`config.mk`:
```
export PLATFORM = asap7
export DESIGN_NAME = nlfsr_seq_ctrl
export DESIGN_NICKNAME = d
export VERILOG_FILES = /design/src/rtl/nlfsr_seq_ctrl_pkg.sv /design/src/rtl/nlfsr_bit_packer.sv /design/src/rtl/nlfsr_seq_ctrl.sv
export SDC_FILE = /design/constraint.sdc
export NUM_CORES = 1
export LEC_CHECK = 0
export ABC_AREA = 1
export BUFFER_PORTS_ARGS = -buffer_cell BUFx4_ASAP7_75t_R
export CORE_ASPECT_RATIO = 0.6
export CORE_MARGIN = 1
export CORE_UTILIZATION = 45
export CORNER = BC
export DETAILED_ROUTE_END_ITERATION = 8
export PLACE_DENSITY_LB_ADDON = 0.2
export SLEW_MARGIN = 0
export SYNTH_ARGS = -nofsm -noshare
export SYNTH_HDL_FRONTEND = slang
export SYNTH_SLANG_ARGS = --single-unit
```
`constraint.sdc`:
```
# times in ps, capacitances in fF
create_clock -name clk -period 220 [get_ports clk]
set_input_delay 22 -clock clk [delete_from_list [all_inputs] [get_ports clk]]
set_output_delay 22 -clock clk [all_outputs]
set_load 1 [all_outputs]
```
`src/rtl/nlfsr_seq_ctrl_pkg.sv`:
```
// Shared types and defaults for the NLFSR seeding / random-word controller.
package nlfsr_seq_ctrl_pkg;

  typedef enum logic [2:0] {
    S_IDLE,
    S_INIT,
    S_LOAD,
    S_WARMUP,
    S_RUN
  } state_t;

  // Key / seed / NLFSR3 load word.
  typedef logic [4:0] word_t;

  localparam int DEF_SEED_WORDS    = 8;
  localparam int DEF_INIT_CYCLES   = 4;
  localparam int DEF_WARMUP_CYCLES = 64;
  localparam int DEF_OUT_W         = 8;

  // Counter width able to hold 0..n-1 (at least one bit).
  function automatic int cnt_width(input int n);
    return (n > 1) ? $clog2(n) : 1;
  endfunction

  function automatic int max2(input int a, input int b);
    return (a > b) ? a : b;
  endfunction

endpackage

```
`src/rtl/nlfsr_bit_packer.sv`:
```
// Collects mixed NLFSR bits LSB first into OUT_W-bit words and presents them
// through a valid/ready stage that stalls the NLFSRs while a word is pending.
module nlfsr_bit_packer
  import nlfsr_seq_ctrl_pkg::*;
#(
  parameter int OUT_W = DEF_OUT_W
) (
  input  logic             clk,
  input  logic             rst,
  input  logic             clr,
  input  logic             en,
  input  logic             bit_in,
  input  logic             rnd_ready,
  output logic             shift_ok,
  output logic [OUT_W-1:0] rnd_data,
  output logic             rnd_valid
);

  localparam int BW = cnt_width(OUT_W);

  logic [OUT_W-1:0] shift_reg;
  logic [BW-1:0]    bit_cnt;
  logic             shift_en;
  logic             word_done;
  logic             handshake;
  logic [OUT_W-1:0] shifted;

  // The generator may advance unless a finished word is waiting on the consumer;
  // on the handshake cycle itself it keeps running, so no bubble is inserted.
  assign shift_ok  = !(rnd_valid && !rnd_ready);
  assign shift_en  = en && shift_ok;
  assign word_done = shift_en && (bit_cnt == BW'(OUT_W - 1));
  assign handshake = rnd_valid && rnd_ready;
  assign shifted   = {bit_in, shift_reg[OUT_W-1:1]};

  // Shift register, bit counter and output word/valid register.
  always_ff @(posedge clk or posedge rst) begin
    if (rst) begin
      shift_reg <= '0;
      bit_cnt   <= '0;
      rnd_data  <= '0;
      rnd_valid <= 1'b0;
    end else if (clr) begin
      shift_reg <= '0;
      bit_cnt   <= '0;
      rnd_valid <= 1'b0;
    end else begin
      if (shift_en) begin
        shift_reg <= shifted;
        bit_cnt   <= word_done ? '0 : bit_cnt + BW'(1);
      end
      if (word_done) begin
        rnd_data  <= shifted;
        rnd_valid <= 1'b1;
      end else if (handshake) begin
        rnd_valid <= 1'b0;
      end
    end
  end

endmodule

```
`src/rtl/nlfsr_seq_ctrl.sv`:
```
// Sequencer for three NLFSRs: captures the key, runs the init phase, streams
// seed words into the registers, discards a warm-up run, then packs the XOR
// of the three NLFSR outputs into random words with backpressure.
module nlfsr_seq_ctrl
  import nlfsr_seq_ctrl_pkg::*;
#(
  parameter int SEED_WORDS    = DEF_SEED_WORDS,
  parameter int INIT_CYCLES   = DEF_INIT_CYCLES,
  parameter int WARMUP_CYCLES = DEF_WARMUP_CYCLES,
  parameter int OUT_W         = DEF_OUT_W
) (
  input  logic             clk,
  input  logic             rst,
  input  logic             start,
  input  logic             stop,
  input  word_t            tk_in,
  input  logic             seed_valid,
  input  word_t            seed_data,
  output logic             seed_ready,
  output logic             nlfsr_init,
  output logic             nlfsr_load,
  output logic             nlfsr_ce,
  output logic             d1,
  output logic             d2,
  output word_t            d3,
  output word_t            tk,
  input  logic             a0,
  input  logic             b0,
  input  logic             o_warbler,
  output logic [OUT_W-1:0] rnd_data,
  output logic             rnd_valid,
  input  logic             rnd_ready,
  output logic             busy
);

  localparam int CYC_MAX = max2(INIT_CYCLES, WARMUP_CYCLES);
  localparam int CW      = cnt_width(CYC_MAX);
  localparam int SW      = cnt_width(SEED_WORDS);

  state_t        state, state_next;
  logic [CW-1:0] cyc_cnt, cyc_next;
  logic [SW-1:0] seed_cnt, seed_next;
  logic          seed_hs;
  logic          run_state;
  logic          mix_bit;
  logic          shift_ok;

  assign seed_hs   = (state == S_LOAD) && seed_valid;
  assign run_state = (state == S_RUN);
  assign mix_bit   = a0 ^ b0 ^ o_warbler;
  assign busy      = (state != S_IDLE);

  // State and counter registers.
  always_ff @(posedge clk or posedge rst) begin
    if (rst) begin
      state    <= S_IDLE;
      cyc_cnt  <= '0;
      seed_cnt <= '0;
    end else begin
      state    <= state_next;
      cyc_cnt  <= cyc_next;
      seed_cnt <= seed_next;
    end
  end

  // Key capture on an accepted start; a simultaneous stop cancels the start.
  always_ff @(posedge clk or posedge rst) begin
    if (rst) begin
      tk <= '0;
    end else if ((state == S_IDLE) && start && !stop) begin
      tk <= tk_in;
    end
  end

  // Next-state logic; counters restart from zero on every state entry.
  always_comb begin
    state_next = state;
    cyc_next   = cyc_cnt;
    seed_next  = seed_cnt;
    if (stop) begin
      state_next = S_IDLE;
      cyc_next   = '0;
      seed_next  = '0;
    end else begin
      case (state)
        S_IDLE: begin
          if (start) begin
            state_next = S_INIT;
            cyc_next   = '0;
          end
        end
        S_INIT: begin
          if (cyc_cnt == CW'(INIT_CYCLES - 1)) begin
            state_next = S_LOAD;
            cyc_next   = '0;
            seed_next  = '0;
          end else begin
            cyc_next = cyc_cnt + CW'(1);
          end
        end
        S_LOAD: begin
          if (seed_hs) begin
            if (seed_cnt == SW'(SEED_WORDS - 1)) begin
              state_next = S_WARMUP;
              seed_next  = '0;
              cyc_next   = '0;
            end else begin
              seed_next = seed_cnt + SW'(1);
            end
          end
        end
        S_WARMUP: begin
          if (cyc_cnt == CW'(WARMUP_CYCLES - 1)) begin
            state_next = S_RUN;
            cyc_next   = '0;
          end else begin
            cyc_next = cyc_cnt + CW'(1);
          end
        end
        S_RUN: begin
          state_next = S_RUN;
        end
        default: begin
          state_next = S_IDLE;
          cyc_next   = '0;
          seed_next  = '0;
        end
      endcase
    end
  end

  // NLFSR control outputs decoded from state; load data only on a seed handshake.
  always_comb begin
    seed_ready = 1'b0;
    nlfsr_init = 1'b0;
    nlfsr_load = 1'b0;
    nlfsr_ce   = 1'b0;
    d1         = 1'b0;
    d2         = 1'b0;
    d3         = '0;
    case (state)
      S_INIT: begin
        nlfsr_init = 1'b1;
        nlfsr_ce   = 1'b1;
      end
      S_LOAD: begin
        seed_ready = 1'b1;
        if (seed_valid) begin
          nlfsr_load = 1'b1;
          nlfsr_ce   = 1'b1;
          d1         = seed_data[0];
          d2         = seed_data[1];
          d3         = seed_data;
        end
      end
      S_WARMUP: begin
        nlfsr_ce = 1'b1;
      end
      S_RUN: begin
        nlfsr_ce = shift_ok;
      end
      default: begin
        nlfsr_ce = 1'b0;
      end
    endcase
  end

  nlfsr_bit_packer #(
    .OUT_W(OUT_W)
  ) u_packer (
    .clk      (clk),
    .rst      (rst),
    .clr      (stop),
    .en       (run_state),
    .bit_in   (mix_bit),
    .rnd_ready(rnd_ready),
    .shift_ok (shift_ok),
    .rnd_data (rnd_data),
    .rnd_valid(rnd_valid)
  );

endmodule
```
==> results of run 1 <==
==> power groups by stage <==
stage	Clock, µW	Combinational (µW)	Sequential (µW)
after floorplan	0	322	265
after global placement	0	397	287
after detailed placement	0	398	288
after CTS	179	431	269
after global routing	186	465	272
final	177	446	270
==> worst max-delay path, delay by kind of cell, from the launching register on <==
| kind | cells | cell delay, ps |
|---|---|---|
| and+or+nand+nor | 4 | 75 |
| buffers and inverters | 1 | 19 |
| DFF | 1 | 57 |
==> layout make-up <==
type                       instances  area share [%]
multi-input combinational        146            38.0
sequential                        36            33.3
timing repair buffer              61            14.4
inverter                          42            4.95
tie                               36            3.85
tap                               46            3.28
clock buffer                       7            2.00
clock inverter                     1           0.178
==> cells by family (layout without fill, tap and decap cells) <==
group	after synthesis	count (layout)	synth area share (%)
simple gates	91	91	28.6
compound gates	50	50	17.2
xor+xnor	5	5	2.49
other cells	1	36	0.136
buf+inv	52	111	9.23
flops	36	36	42.4
==> worst min-delay path by stage <==
| stage | slack, ps | from | cells past startpoint | to |
|---|---|---|---|---|
| finish | 7 | rnd_ready | 4 | u_packer.rnd_valid |
| global route | 6 | rnd_ready | 4 | u_packer.rnd_valid |
| CTS | 6 | rnd_ready | 4 | u_packer.rnd_valid |
| detailed placement | 43 | tk_in[4] | 2 | tk[4] |
| global placement | 43 | tk_in[0] | 2 | tk[0] |
| floorplan | 25 | tk_in[0] | 1 | tk[0] |
==> timing repair <==
action                                  in CTS  in global routing
pin swaps                                    0                  1
hold buffers                                 5                  0
setup buffers                                4                  3
endpoints found under the setup margin       5                  1
hold endpoints to repair                     5                  0
==> Yosys cell counts (3+ instances only) <==
| cell | instances | share of area, % |
|---|---|---|
| DFFASRHQNx1 | 36 | 42 |
| NOR2x1 | 35 | 9.5 |
| INVx1 | 34 | 4.6 |
| NAND2x1 | 18 | 4.9 |
| AND3x1 | 12 | 3.3 |
| AO21x1 | 12 | 3.3 |
| OAI21x1 | 11 | 4.0 |
| OA21x2 | 10 | 3.2 |
| AO22x1 | 7 | 2.9 |
| AOI21x1 | 7 | 2.5 |
| AND2x2 | 5 | 1.4 |
| BUFx2 | 5 | 1.1 |
| INVx2 | 5 | 0.91 |
| NAND2x2 | 5 | 2.3 |
| NAND3x1 | 5 | 2.5 |
| XOR2x2 | 4 | 2.0 |
| NOR2x2 | 3 | 1.4 |
| NOR3x1 | 3 | 1.5 |
==> per-layer routing <==
| layer | global-route usage, % | share of wire [%] |
|---|---|---|
| M5 | 1.26 | 1.5 |
| M6 | 0 | 0 |
| M4 | 2.87 | 15 |
| M2 | 19.3 | 45 |
| M3 | 10.4 | 39 |
| M7 | 0 | 0 |
==> cells in the final DEF (no fill, tap or decap), types with 2 or more instances in the layout <==
master	count
AND3x1	12
NOR2x1	35
NOR2x2	3
TIEHIx1	36
INVx2	5
XOR2x2	4
NAND2x2	5
OA21x2	10
BUFx4	49
INVx3	2
INVx4	2
NAND2x1	18
AOI21x1	7
NAND3x1	5
AO22x1	7
DFFASRHQNx1	36
OAI22x1	2
NOR3x1	3
INVx1	34
BUFx2	6
OAI21x1	11
BUFx3	12
AO21x1	12
AND2x2	5
==> through the flow <==
step / setup slack [ps] / cell area [µm²] / util [%] / instances / hold slack (ps)
after detailed placement: 26.4 / 39.1 / 57.9 / 355 / 43.0
after global routing: 0.524 / 40.9 / 60.7 / 375 / 6.26
after global placement: 24.5 / 39.1 / 57.9 / 355 / 43.1
after CTS: 2.11 / 40.7 / 60.3 / 372 / 6.29
final: 5.88 / 40.9 / 60.7 / 375 / 6.61
after floorplan: 41.1 / 33.7 / - / 270 / 24.9
==> metrics.txt, run 1 <==
Die Area=between 100 and 150 µm²; Slew HR=69.3%; crit end category=output pin; Final HPWL DP=460 µm; Final nets=around 350; Setup Viol. Count Final=0; IR drop worst, VDD=11700 µV; Switching Fraction=39.8%; drt initial violations=53; Clk network pwr share=between 10% and 20%; Critical-path top delay cell=DFFASRHQNx1; Main synth FF type=DFFASRHQNx1; Logic pwr share=50.0%; Filler cells=353; FP Rows=23; die height=approximately 8.6 µm; CP Max Fanout=7; first-pass GRT wire length=982 µm; clock sink total=36; Remaining Overflow, GRT=0; CTS Buffer Depth=2; Req. time, crit path=198 ps; routed wl M4=90 µm; share of layout cells above drive strength 1=32.5%; worst r2r src=state[0]; Synth cell types=32; Seq cells post-synth=36; Pwr Total=893 µW; drt wl/cell=1.62 µm; x dimension of the die=roughly 13 µm; reg2reg path depth=7; IO Port Bufs=44; R2R Setup Slk=20 ps; H-tree levels=2; clock root buffer master=BUFx4; max-cap check violation count=0; DRT Pass-1 Iters=3; Critical Path AT=192 ps; pin count of the biggest net entering global routing=37; max FFs per register=8; RSZ-0062 raised after global routing=no; wire length on M2=271 µm; Initial Utilization=a little under half; Critical Path Sink=nlfsr_ce; Slew @ Worst Pin=98.3 ps; number of buffers created by CTS=5; ys async rst share=100%; multi-input logic area=roughly 16 µm²; Internal=538 µW; M3 routed WL=234 µm; TNS Setup=0 ps; CP Launch Point=state[0]; pins over their slew limit=0; part of the power in registers=30.2%; CTS-repair resized insts=0; Syn Area/Cell=0.137 µm²; # IOs=45; status=completed; vias per cell=6.02; Min-Delay Path Class=input pin to register; Cell Chain, Critical Path=NAND2x2 -> NOR2x2 -> AND2x2 -> OR3x1 -> BUFx4; PwrDens=21800 nW/µm²; DRT Wirelength=606 µm; number of diodes=0; Final Critical Period=214 ps; startpoint types=register; routability cong.=0.600; max incr delay on CP=57 ps; reg2reg end=seed_cnt[2]; CORE AREA=67.4 µm²; vias in the first global route=1982; DR vias=around 2300; register area=13.6 µm²; Layout Skew=~1.9 ps; fin crit share=97.3%; f_max=4670 MHz; warnings from Yosys=1; GRT Resource Usage Total=under 10%; Syn Std Cell Area=approximately 32 µm²; sequential-to-total area share from yosys stat=42.4%; Clk Latency, worst-skew pair=about 40 ps; synthesis-to-layout area growth=27.1%; DRC Markers=0; CTS tree=built; Reg clk slew, reported paths=16 ps; Final Hold Viols=0; Sw Pwr=355 µW; Crit Path Class=register to output pin; Final ANT Viol Nets=0; Post-Syn Instances=about 240; Leak=0.0226 µW
No activity file was read; power rests on OpenSTA's default activity.
==> run 2: changes to the inputs <==
--- a/config.mk
+++ b/config.mk
@@ -5,8 +5,9 @@
 export SDC_FILE = /design/constraint.sdc
 export NUM_CORES = 1
 export LEC_CHECK = 0
-export ABC_AREA = 1
+export ABC_AREA = 0
 export BUFFER_PORTS_ARGS = -buffer_cell BUFx4_ASAP7_75t_R
+export CAP_MARGIN = 15
 export CORE_ASPECT_RATIO = 0.6
 export CORE_MARGIN = 1
 export CORE_UTILIZATION = 45
==> run 2 against run 1 <==
Utilization up 0.092 points; cell area decreased by 8.0%; synthesized area fell by 8.0%; register-to-register slack worse by 9.6 ps; setup slack improved by 1.7 ps; synthesized cell count shrank 9.8%; highest routed layer unchanged; fmax increased by 0.79%.
==> metrics.txt, run 2 <==
Main synth FF type=DFFASRHQNx1; # IOs=45 (unchanged); first-pass GRT wire length=868 µm (-12%); CP Max Fanout=9 (+2); drt initial violations=34 (-36%); delay-heaviest family, CP=buffers and inverters; PwrDens=25600 nW/µm² (+17%); TNS Setup=0 ps (unchanged); Die Area=103 µm² (-6.5%); Syn Area/Cell=0.140 µm² (+2.0%); WHS=6.96 ps (+0.346 ps); Synth top cells by count=DFFASRHQNx1, INVx1, NAND2x1; Slew @ Worst Pin=87.8 ps (-10.5 ps); crit end category=output pin; DR vias=2112 (-6.4%); Reg clk slew, reported paths=25 ps (+9 ps); IO Port Bufs=44 (unchanged); Synth top area share=46.1% (+3.7 points); max incr delay on CP=47 ps (-10 ps); Yosys top cell by area=DFFASRHQNx1; GRT Resource Usage Total=6.71% (-0.080 points); Layout Skew=3.67 ps (+1.75 ps); Worst Hold Depth=3 (-1); max-cap check violation count=0 (unchanged); Critical Path AT=190 ps (-2 ps); Final Critical Period=212 ps (-1.68 ps); R2R Setup Slk=10 ps (-10 ps); Post-Syn Instances=212 (-9.8%); DRT Pass-1 Iters=2 (-1); CTS Buffer Depth=2 (unchanged); RSZ-0062 raised after global routing=no; commonest non-fill, non-tap cell in the layout=BUFx4; WHS Endpoint=u_packer.rnd_valid; H-tree levels=2 (unchanged); CTS tree=built; Setup Viol. Count Final=0 (unchanged); wire length on M2=227 µm (-16%); Slew HR=72.6% (+3.3 points); vias per cell=6.16 (+2.3%); M3 routed WL=220 µm (-6.0%); routability cong.=0.530 (-12%); Leak=0.0204 µW (-9.9%); routed wl M4=74 µm (-18%); Final ANT Viol Nets=0 (unchanged); Design Area, Final=37.6 µm² (-8.0%); DRT Wirelength=540 µm (-11%); die height=8.29 µm (-3.1%); number of diodes=0 (unchanged); Crit Path Class=register to output pin; status=completed; Placed Cells incl. Taps=328 (-7.6%); pin count of the biggest net entering global routing=37 (unchanged); Clk Latency, worst-skew pair=39 ps (-2 ps); Cell Chain, Critical Path=BUFx3 -> INVx1 -> AND3x4 -> AND3x1 -> BUFx4; FP Rows=22 (-4.3%); DRC Markers=0 (unchanged); sequential-to-total area share from yosys stat=46.1% (+3.7 points); worst path bufs/invs=3 (+2); clock root buffer master=BUFx2; Cell Count, Final, Fillers Out=343 (-8.5%); clock sink total=36 (unchanged); synth top area cells=DFFASRHQNx1, NAND2x1, OA21x2, INVx1, NOR2x1; Critical-path top delay cell=DFFASRHQNx1; IR drop worst, VDD=11000 µV (-5.6%); vias in the first global route=1819 (-8.2%); Initial Utilization=47.9% (+0.075 points); hold_sp=stop; pins over their slew limit=0 (unchanged); reg2reg end=cyc_cnt[4]; Final nets=317 (-8.6%); top-count cell post-synth=DFFASRHQNx1; Final HPWL DP=412 µm (-10%); fin crit share=96.6% (-0.76 points); Remaining Overflow, GRT=0 (unchanged); max FFs per register=8 (unchanged); drt wl/cell=1.57 µm (-2.6%); warnings from Yosys=1 (unchanged); f_max=4710 MHz (+0.79%); worst r2r src=state[2]; CORE AREA=61.9 µm² (-8.2%); share of layout cells above drive strength 1=37.8% (+5.3 points); Pwr Total=962 µW (+7.7%); number of buffers created by CTS=5 (unchanged); Final Hold Viols=0 (unchanged); Synth cell types=33 (+3.1%); most frequent cells in the layout=BUFx4, DFFASRHQNx1, TIEHIx1; reg2reg path depth=6 (-1); startpoint types=register; x dimension of the die=12.5 µm (-3.5%); Post-DP Area=36.1 µm² (-7.7%); ys async rst share=100% (unchanged); synthesis-to-layout area growth=27.1% (about the same); Min-Delay Path Class=input pin to register; Syn Std Cell Area=29.6 µm² (-8.0%); Req. time, crit path=198 ps (about the same); Seq cells post-synth=36 (unchanged)
[run 2: changes by cell type after synthesis, sizes merged, moves of 5 or more]
cell,change
AOI21,-5
OAI21,-6
OA211,+9
BUF,+5
NAND3,-5
NOR2,-25
OA21,+8
AO21,-5
INV,-7
AO22,-7
OR3,+7
[run 2: report_power, final]
part / internal, µW / switching [µW] / total [µW] / leakage (µW)
combinational: 247 / 212 / 459 / 0.0156
sequential: 266 / 53.4 / 319 / 0.00399
clock: 95.9 / 87.5 / 183 / 0.000756
[run 2: cells by family after synthesis]
family | count (synthesis) | share of synthesized area, %
compound gates | 46 | 17.3
simple gates | 75 | 23.7
xor+xnor | 4 | 2.17
flops | 36 | 46.1
other cells | 1 | 0.148
buf+inv | 50 | 10.6
[run 2: area by class of cell]
type	instances	area (µm²)
Clock buffer	7	0.831
Clock inverter	1	0.102
Fill cell	332	24.3
Inverter	35	1.53
Multi-Input combinational cell	125	12.9
Sequential cell	36	13.6
Tap cell	44	1.28
Tie cell	36	1.57
Timing Repair Buffer	59	5.77
[run 2: per-stage QoR]
step	util, %	setup slack, ps
3_3_place_gp	58.3	23.5
6_report	60.8	7.56
4_1_cts	60.5	3.11
2_1_floorplan	-	21.7
5_1_grt	60.8	0.557
3_5_place_dp	58.3	19.5
[run 2: worst max-delay path by stage]
stage          slack [ps]  cells after the start  startpoint                    to
3_5_place_dp           20                      6    state[2]            cyc_cnt[4]
5_1_grt               0.6                      5    state[1]                    d2
2_1_floorplan          22                      8    state[0]  u_packer.rnd_data[0]
6_report                8                      5    state[1]                 d3[0]
4_1_cts                 3                      5    state[1]                    d2
3_3_place_gp           24                      6    state[2]            cyc_cnt[4]
[run 2: routing by layer]
| metal | vias to the layer above | global-route usage (%) | share of wire [%] |
|---|---|---|---|
| M7 | - | 0 | 0 |
| M6 | 0 | 0 | 0 |
| M5 | 0 | 2.45 | 3.1 |
| M4 | 18 | 3.22 | 14 |
| M3 | 141 | 10.3 | 41 |
| M2 | 1130 | 17.6 | 42 |
| M1 | 823 | - | - |
[run 2: worst register-to-register path, stage delays in order, from the launching register on]
cell and delay (ps):
DFFASRHQNx1 70, BUFx3 23, NAND2x1 11, OR4x1 30, OA211x2 34, AND4x1 17
AO221x1 21
[run 2: repair_timing]
action / in CTS / in global routing
cloned: 0 / 0
hold endpoints to repair: 5 / 1
setup buffers: 1 / 0
setup endpoints to repair: 9 / 9
hold buffers: 5 / 1
gates resized for setup: 1 / 1
==> run 3: changes to the inputs <==
--- a/config.mk
+++ b/config.mk
@@ -13,7 +13,7 @@
 export CORE_UTILIZATION = 45
 export CORNER = BC
 export DETAILED_ROUTE_END_ITERATION = 8
-export PLACE_DENSITY_LB_ADDON = 0.2
+export PLACE_DENSITY = 0.66
 export SLEW_MARGIN = 0
 export SYNTH_ARGS = -nofsm -noshare
 export SYNTH_HDL_FRONTEND = slang
==> run 3 against run 2 <==
Clock power down 23%; critical endpoint is now nlfsr_ce; largest power group unchanged; largest cell class unchanged; global-route usage up 0.17 points; combinational power about the same; highest routed layer unchanged; sequential power about the same; non-clock buffer count down 2; fmax up 0.25%; die area unchanged; sequential share of layout area up 0.40 points; critical path depth down 1; final cell count down 0.58%.
==> metrics.txt, run 3 (same netlist as run 2, synthesis figures left out) <==
status=completed; # IOs=45 (unchanged); Final nets=315 (-0.63%); Clk Latency, worst-skew pair=38 ps (about the same); pin count of the biggest net entering global routing=37 (unchanged); crit end category=output pin; CTS Buffer Depth=2 (unchanged); commonest non-fill, non-tap cell in the layout=BUFx4; delay-heaviest family, CP=flip-flops; first-pass GRT wire length=904 µm (+4.1%); drt initial violations=33 (-2.9%); x dimension of the die=12.5 µm (unchanged); DRC Markers=0 (unchanged); Initial Utilization=47.9% (unchanged); IO Port Bufs=44 (unchanged); routability cong.=0.542 (+2.3%); Die Area=103 µm² (unchanged); Critical-path top delay cell=DFFASRHQNx1; number of buffers created by CTS=5 (unchanged); CP Max Fanout=9 (unchanged); routed wl M4=78 µm (+5.4%); Remaining Overflow, GRT=0 (unchanged); CP Launch Point=state[0]; DRT Pass-1 Iters=4 (+2); Crit Path Class=register to output pin; number of diodes=0 (unchanged); wire length on M2=242 µm (+6.6%); Req. time, crit path=198 ps (about the same); worst r2r src=state[2]; Final HPWL DP=429 µm (+4.0%); hold_sp=rnd_ready; Reg clk slew, reported paths=24 ps (about the same); Cell Chain, Critical Path=BUFx3 -> AND3x4 -> AO221x1 -> BUFx4; clock sink total=36 (unchanged); f_max=4720 MHz (+0.25%); share of layout cells above drive strength 1=37.4% (-0.42 points); die height=8.29 µm (unchanged); most frequent cells in the layout=BUFx4, DFFASRHQNx1, TIEHIx1; DR vias=2180 (+3.2%); CTS tree=built; M3 routed WL=229 µm (+4.1%); Critical Path AT=190 ps (about the same); Slew HR=72.9% (+0.35 points); GRT Resource Usage Total=6.89% (+0.17 points); Final Hold Viols=0 (unchanged); drt wl/cell=1.65 µm (+4.5%); DRT Wirelength=561 µm (+3.9%); max incr delay on CP=57 ps (+10 ps); pins over their slew limit=0 (unchanged); vias in the first global route=1929 (+6.0%); Worst Hold Depth=3 (unchanged); vias per cell=6.39 (+3.8%); Layout Skew=3.71 ps (+0.0440 ps); PwrDens=24600 nW/µm² (-3.6%); RSZ-0062 raised after global routing=no; path length in cells of the critical path=4 (-1); TNS Setup=0 ps (unchanged); startpoint types=register; FP Rows=22 (unchanged); Final Critical Period=212 ps (-0.531 ps); worst path bufs/invs=2 (-1); Pwr Total=917 µW (-4.6%); Final ANT Viol Nets=0 (unchanged); max FFs per register=8 (unchanged); Slew @ Worst Pin=86.7 ps (-1.11 ps); max-cap check violation count=0 (unchanged); Leak=0.0199 µW (-2.2%); fin crit share=96.3% (-0.24 points); Min-Delay Path Class=input pin to register; synthesis-to-layout area growth=25.7%; CORE AREA=61.9 µm² (unchanged); clock root buffer master=BUFx2; Setup Viol. Count Final=0 (unchanged); H-tree levels=2 (unchanged); reg2reg path depth=5 (-1); IR drop worst, VDD=10700 µV (-3.3%)
[run 3: cell types whose count changed in the layout (fill, tap and decap cells not counted)]
cell,before,now
BUFx8,0,1
BUFx3,8,7
INVx5,1,0
BUFx2,11,12
BUFx12,2,0
[run 3: worst min-delay path: cells and delay by family]
| kind | cells | cell delay [ps] |
|---|---|---|
| buffers and inverters | 1 | 15 |
| and+or+nand+nor | 2 | 17 |
[run 3: timing repair]
action                                  CTS  global route
endpoints found under the hold margin     0             5
setup buffers                             1             0
resized for setup                         1             1
hold buffers                              0             5
endpoints found under the setup margin    9             5
[run 3: layout make-up]
type / count / area, µm²
clock buffers: 8 / 0.685
fillers: 352 / 24.7
inverters: 35 / 1.53
multi-input cells: 125 / 12.9
flip-flops and latches: 36 / 13.6
well taps: 44 / 1.28
tie cells: 36 / 1.57
repair buffers: 57 / 5.61
[run 3: report_power, final]
part / switching (µW) / total [µW] / internal, µW
clock network: 78.7 / 141 / 62.5
logic: 211 / 456 / 245
registers: 54.6 / 321 / 266
total: 344 / 917 / 573
[run 3: stage by stage]
stage	utilization [%]	instance area, µm²	setup slack, ps	hold WS (ps)	std cells
floorplan	-	31.2	21.7	26.5	247
global placement	58.1	36.0	21.4	43.8	327
detailed placement	58.1	36.0	20.6	43.9	327
CTS	59.4	36.8	6.09	0.217	336
global route	60.2	37.2	3.30	1.43	341
finish	60.2	37.2	8.09	3.46	341
[run 3: path summary, 6_finish.rpt]
kind / endpoint / slack, ps
worst max register to register: u_packer.rnd_data[7] / 15
min in group asynchronous: seed_cnt[0] / 11
worst min register to register: u_packer.bit_cnt[1] / 49
worst min-delay path: u_packer.rnd_valid / 3
max in group asynchronous: u_packer.rnd_valid / 182
worst max-delay path: nlfsr_ce / 8
[run 3: per-layer routing]
| metal | up-vias | track usage [%] | part of all wire [%] |
|---|---|---|---|
| M2 | 1206 | 18.3 | 43 |
| M6 | 0 | 0 | 0 |
| M3 | 136 | 11.0 | 41 |
| M1 | 819 | - | - |
| M4 | 19 | 3.34 | 14 |
| M7 | - | 0 | 0 |
| M5 | 0 | 1.58 | 2.0 |
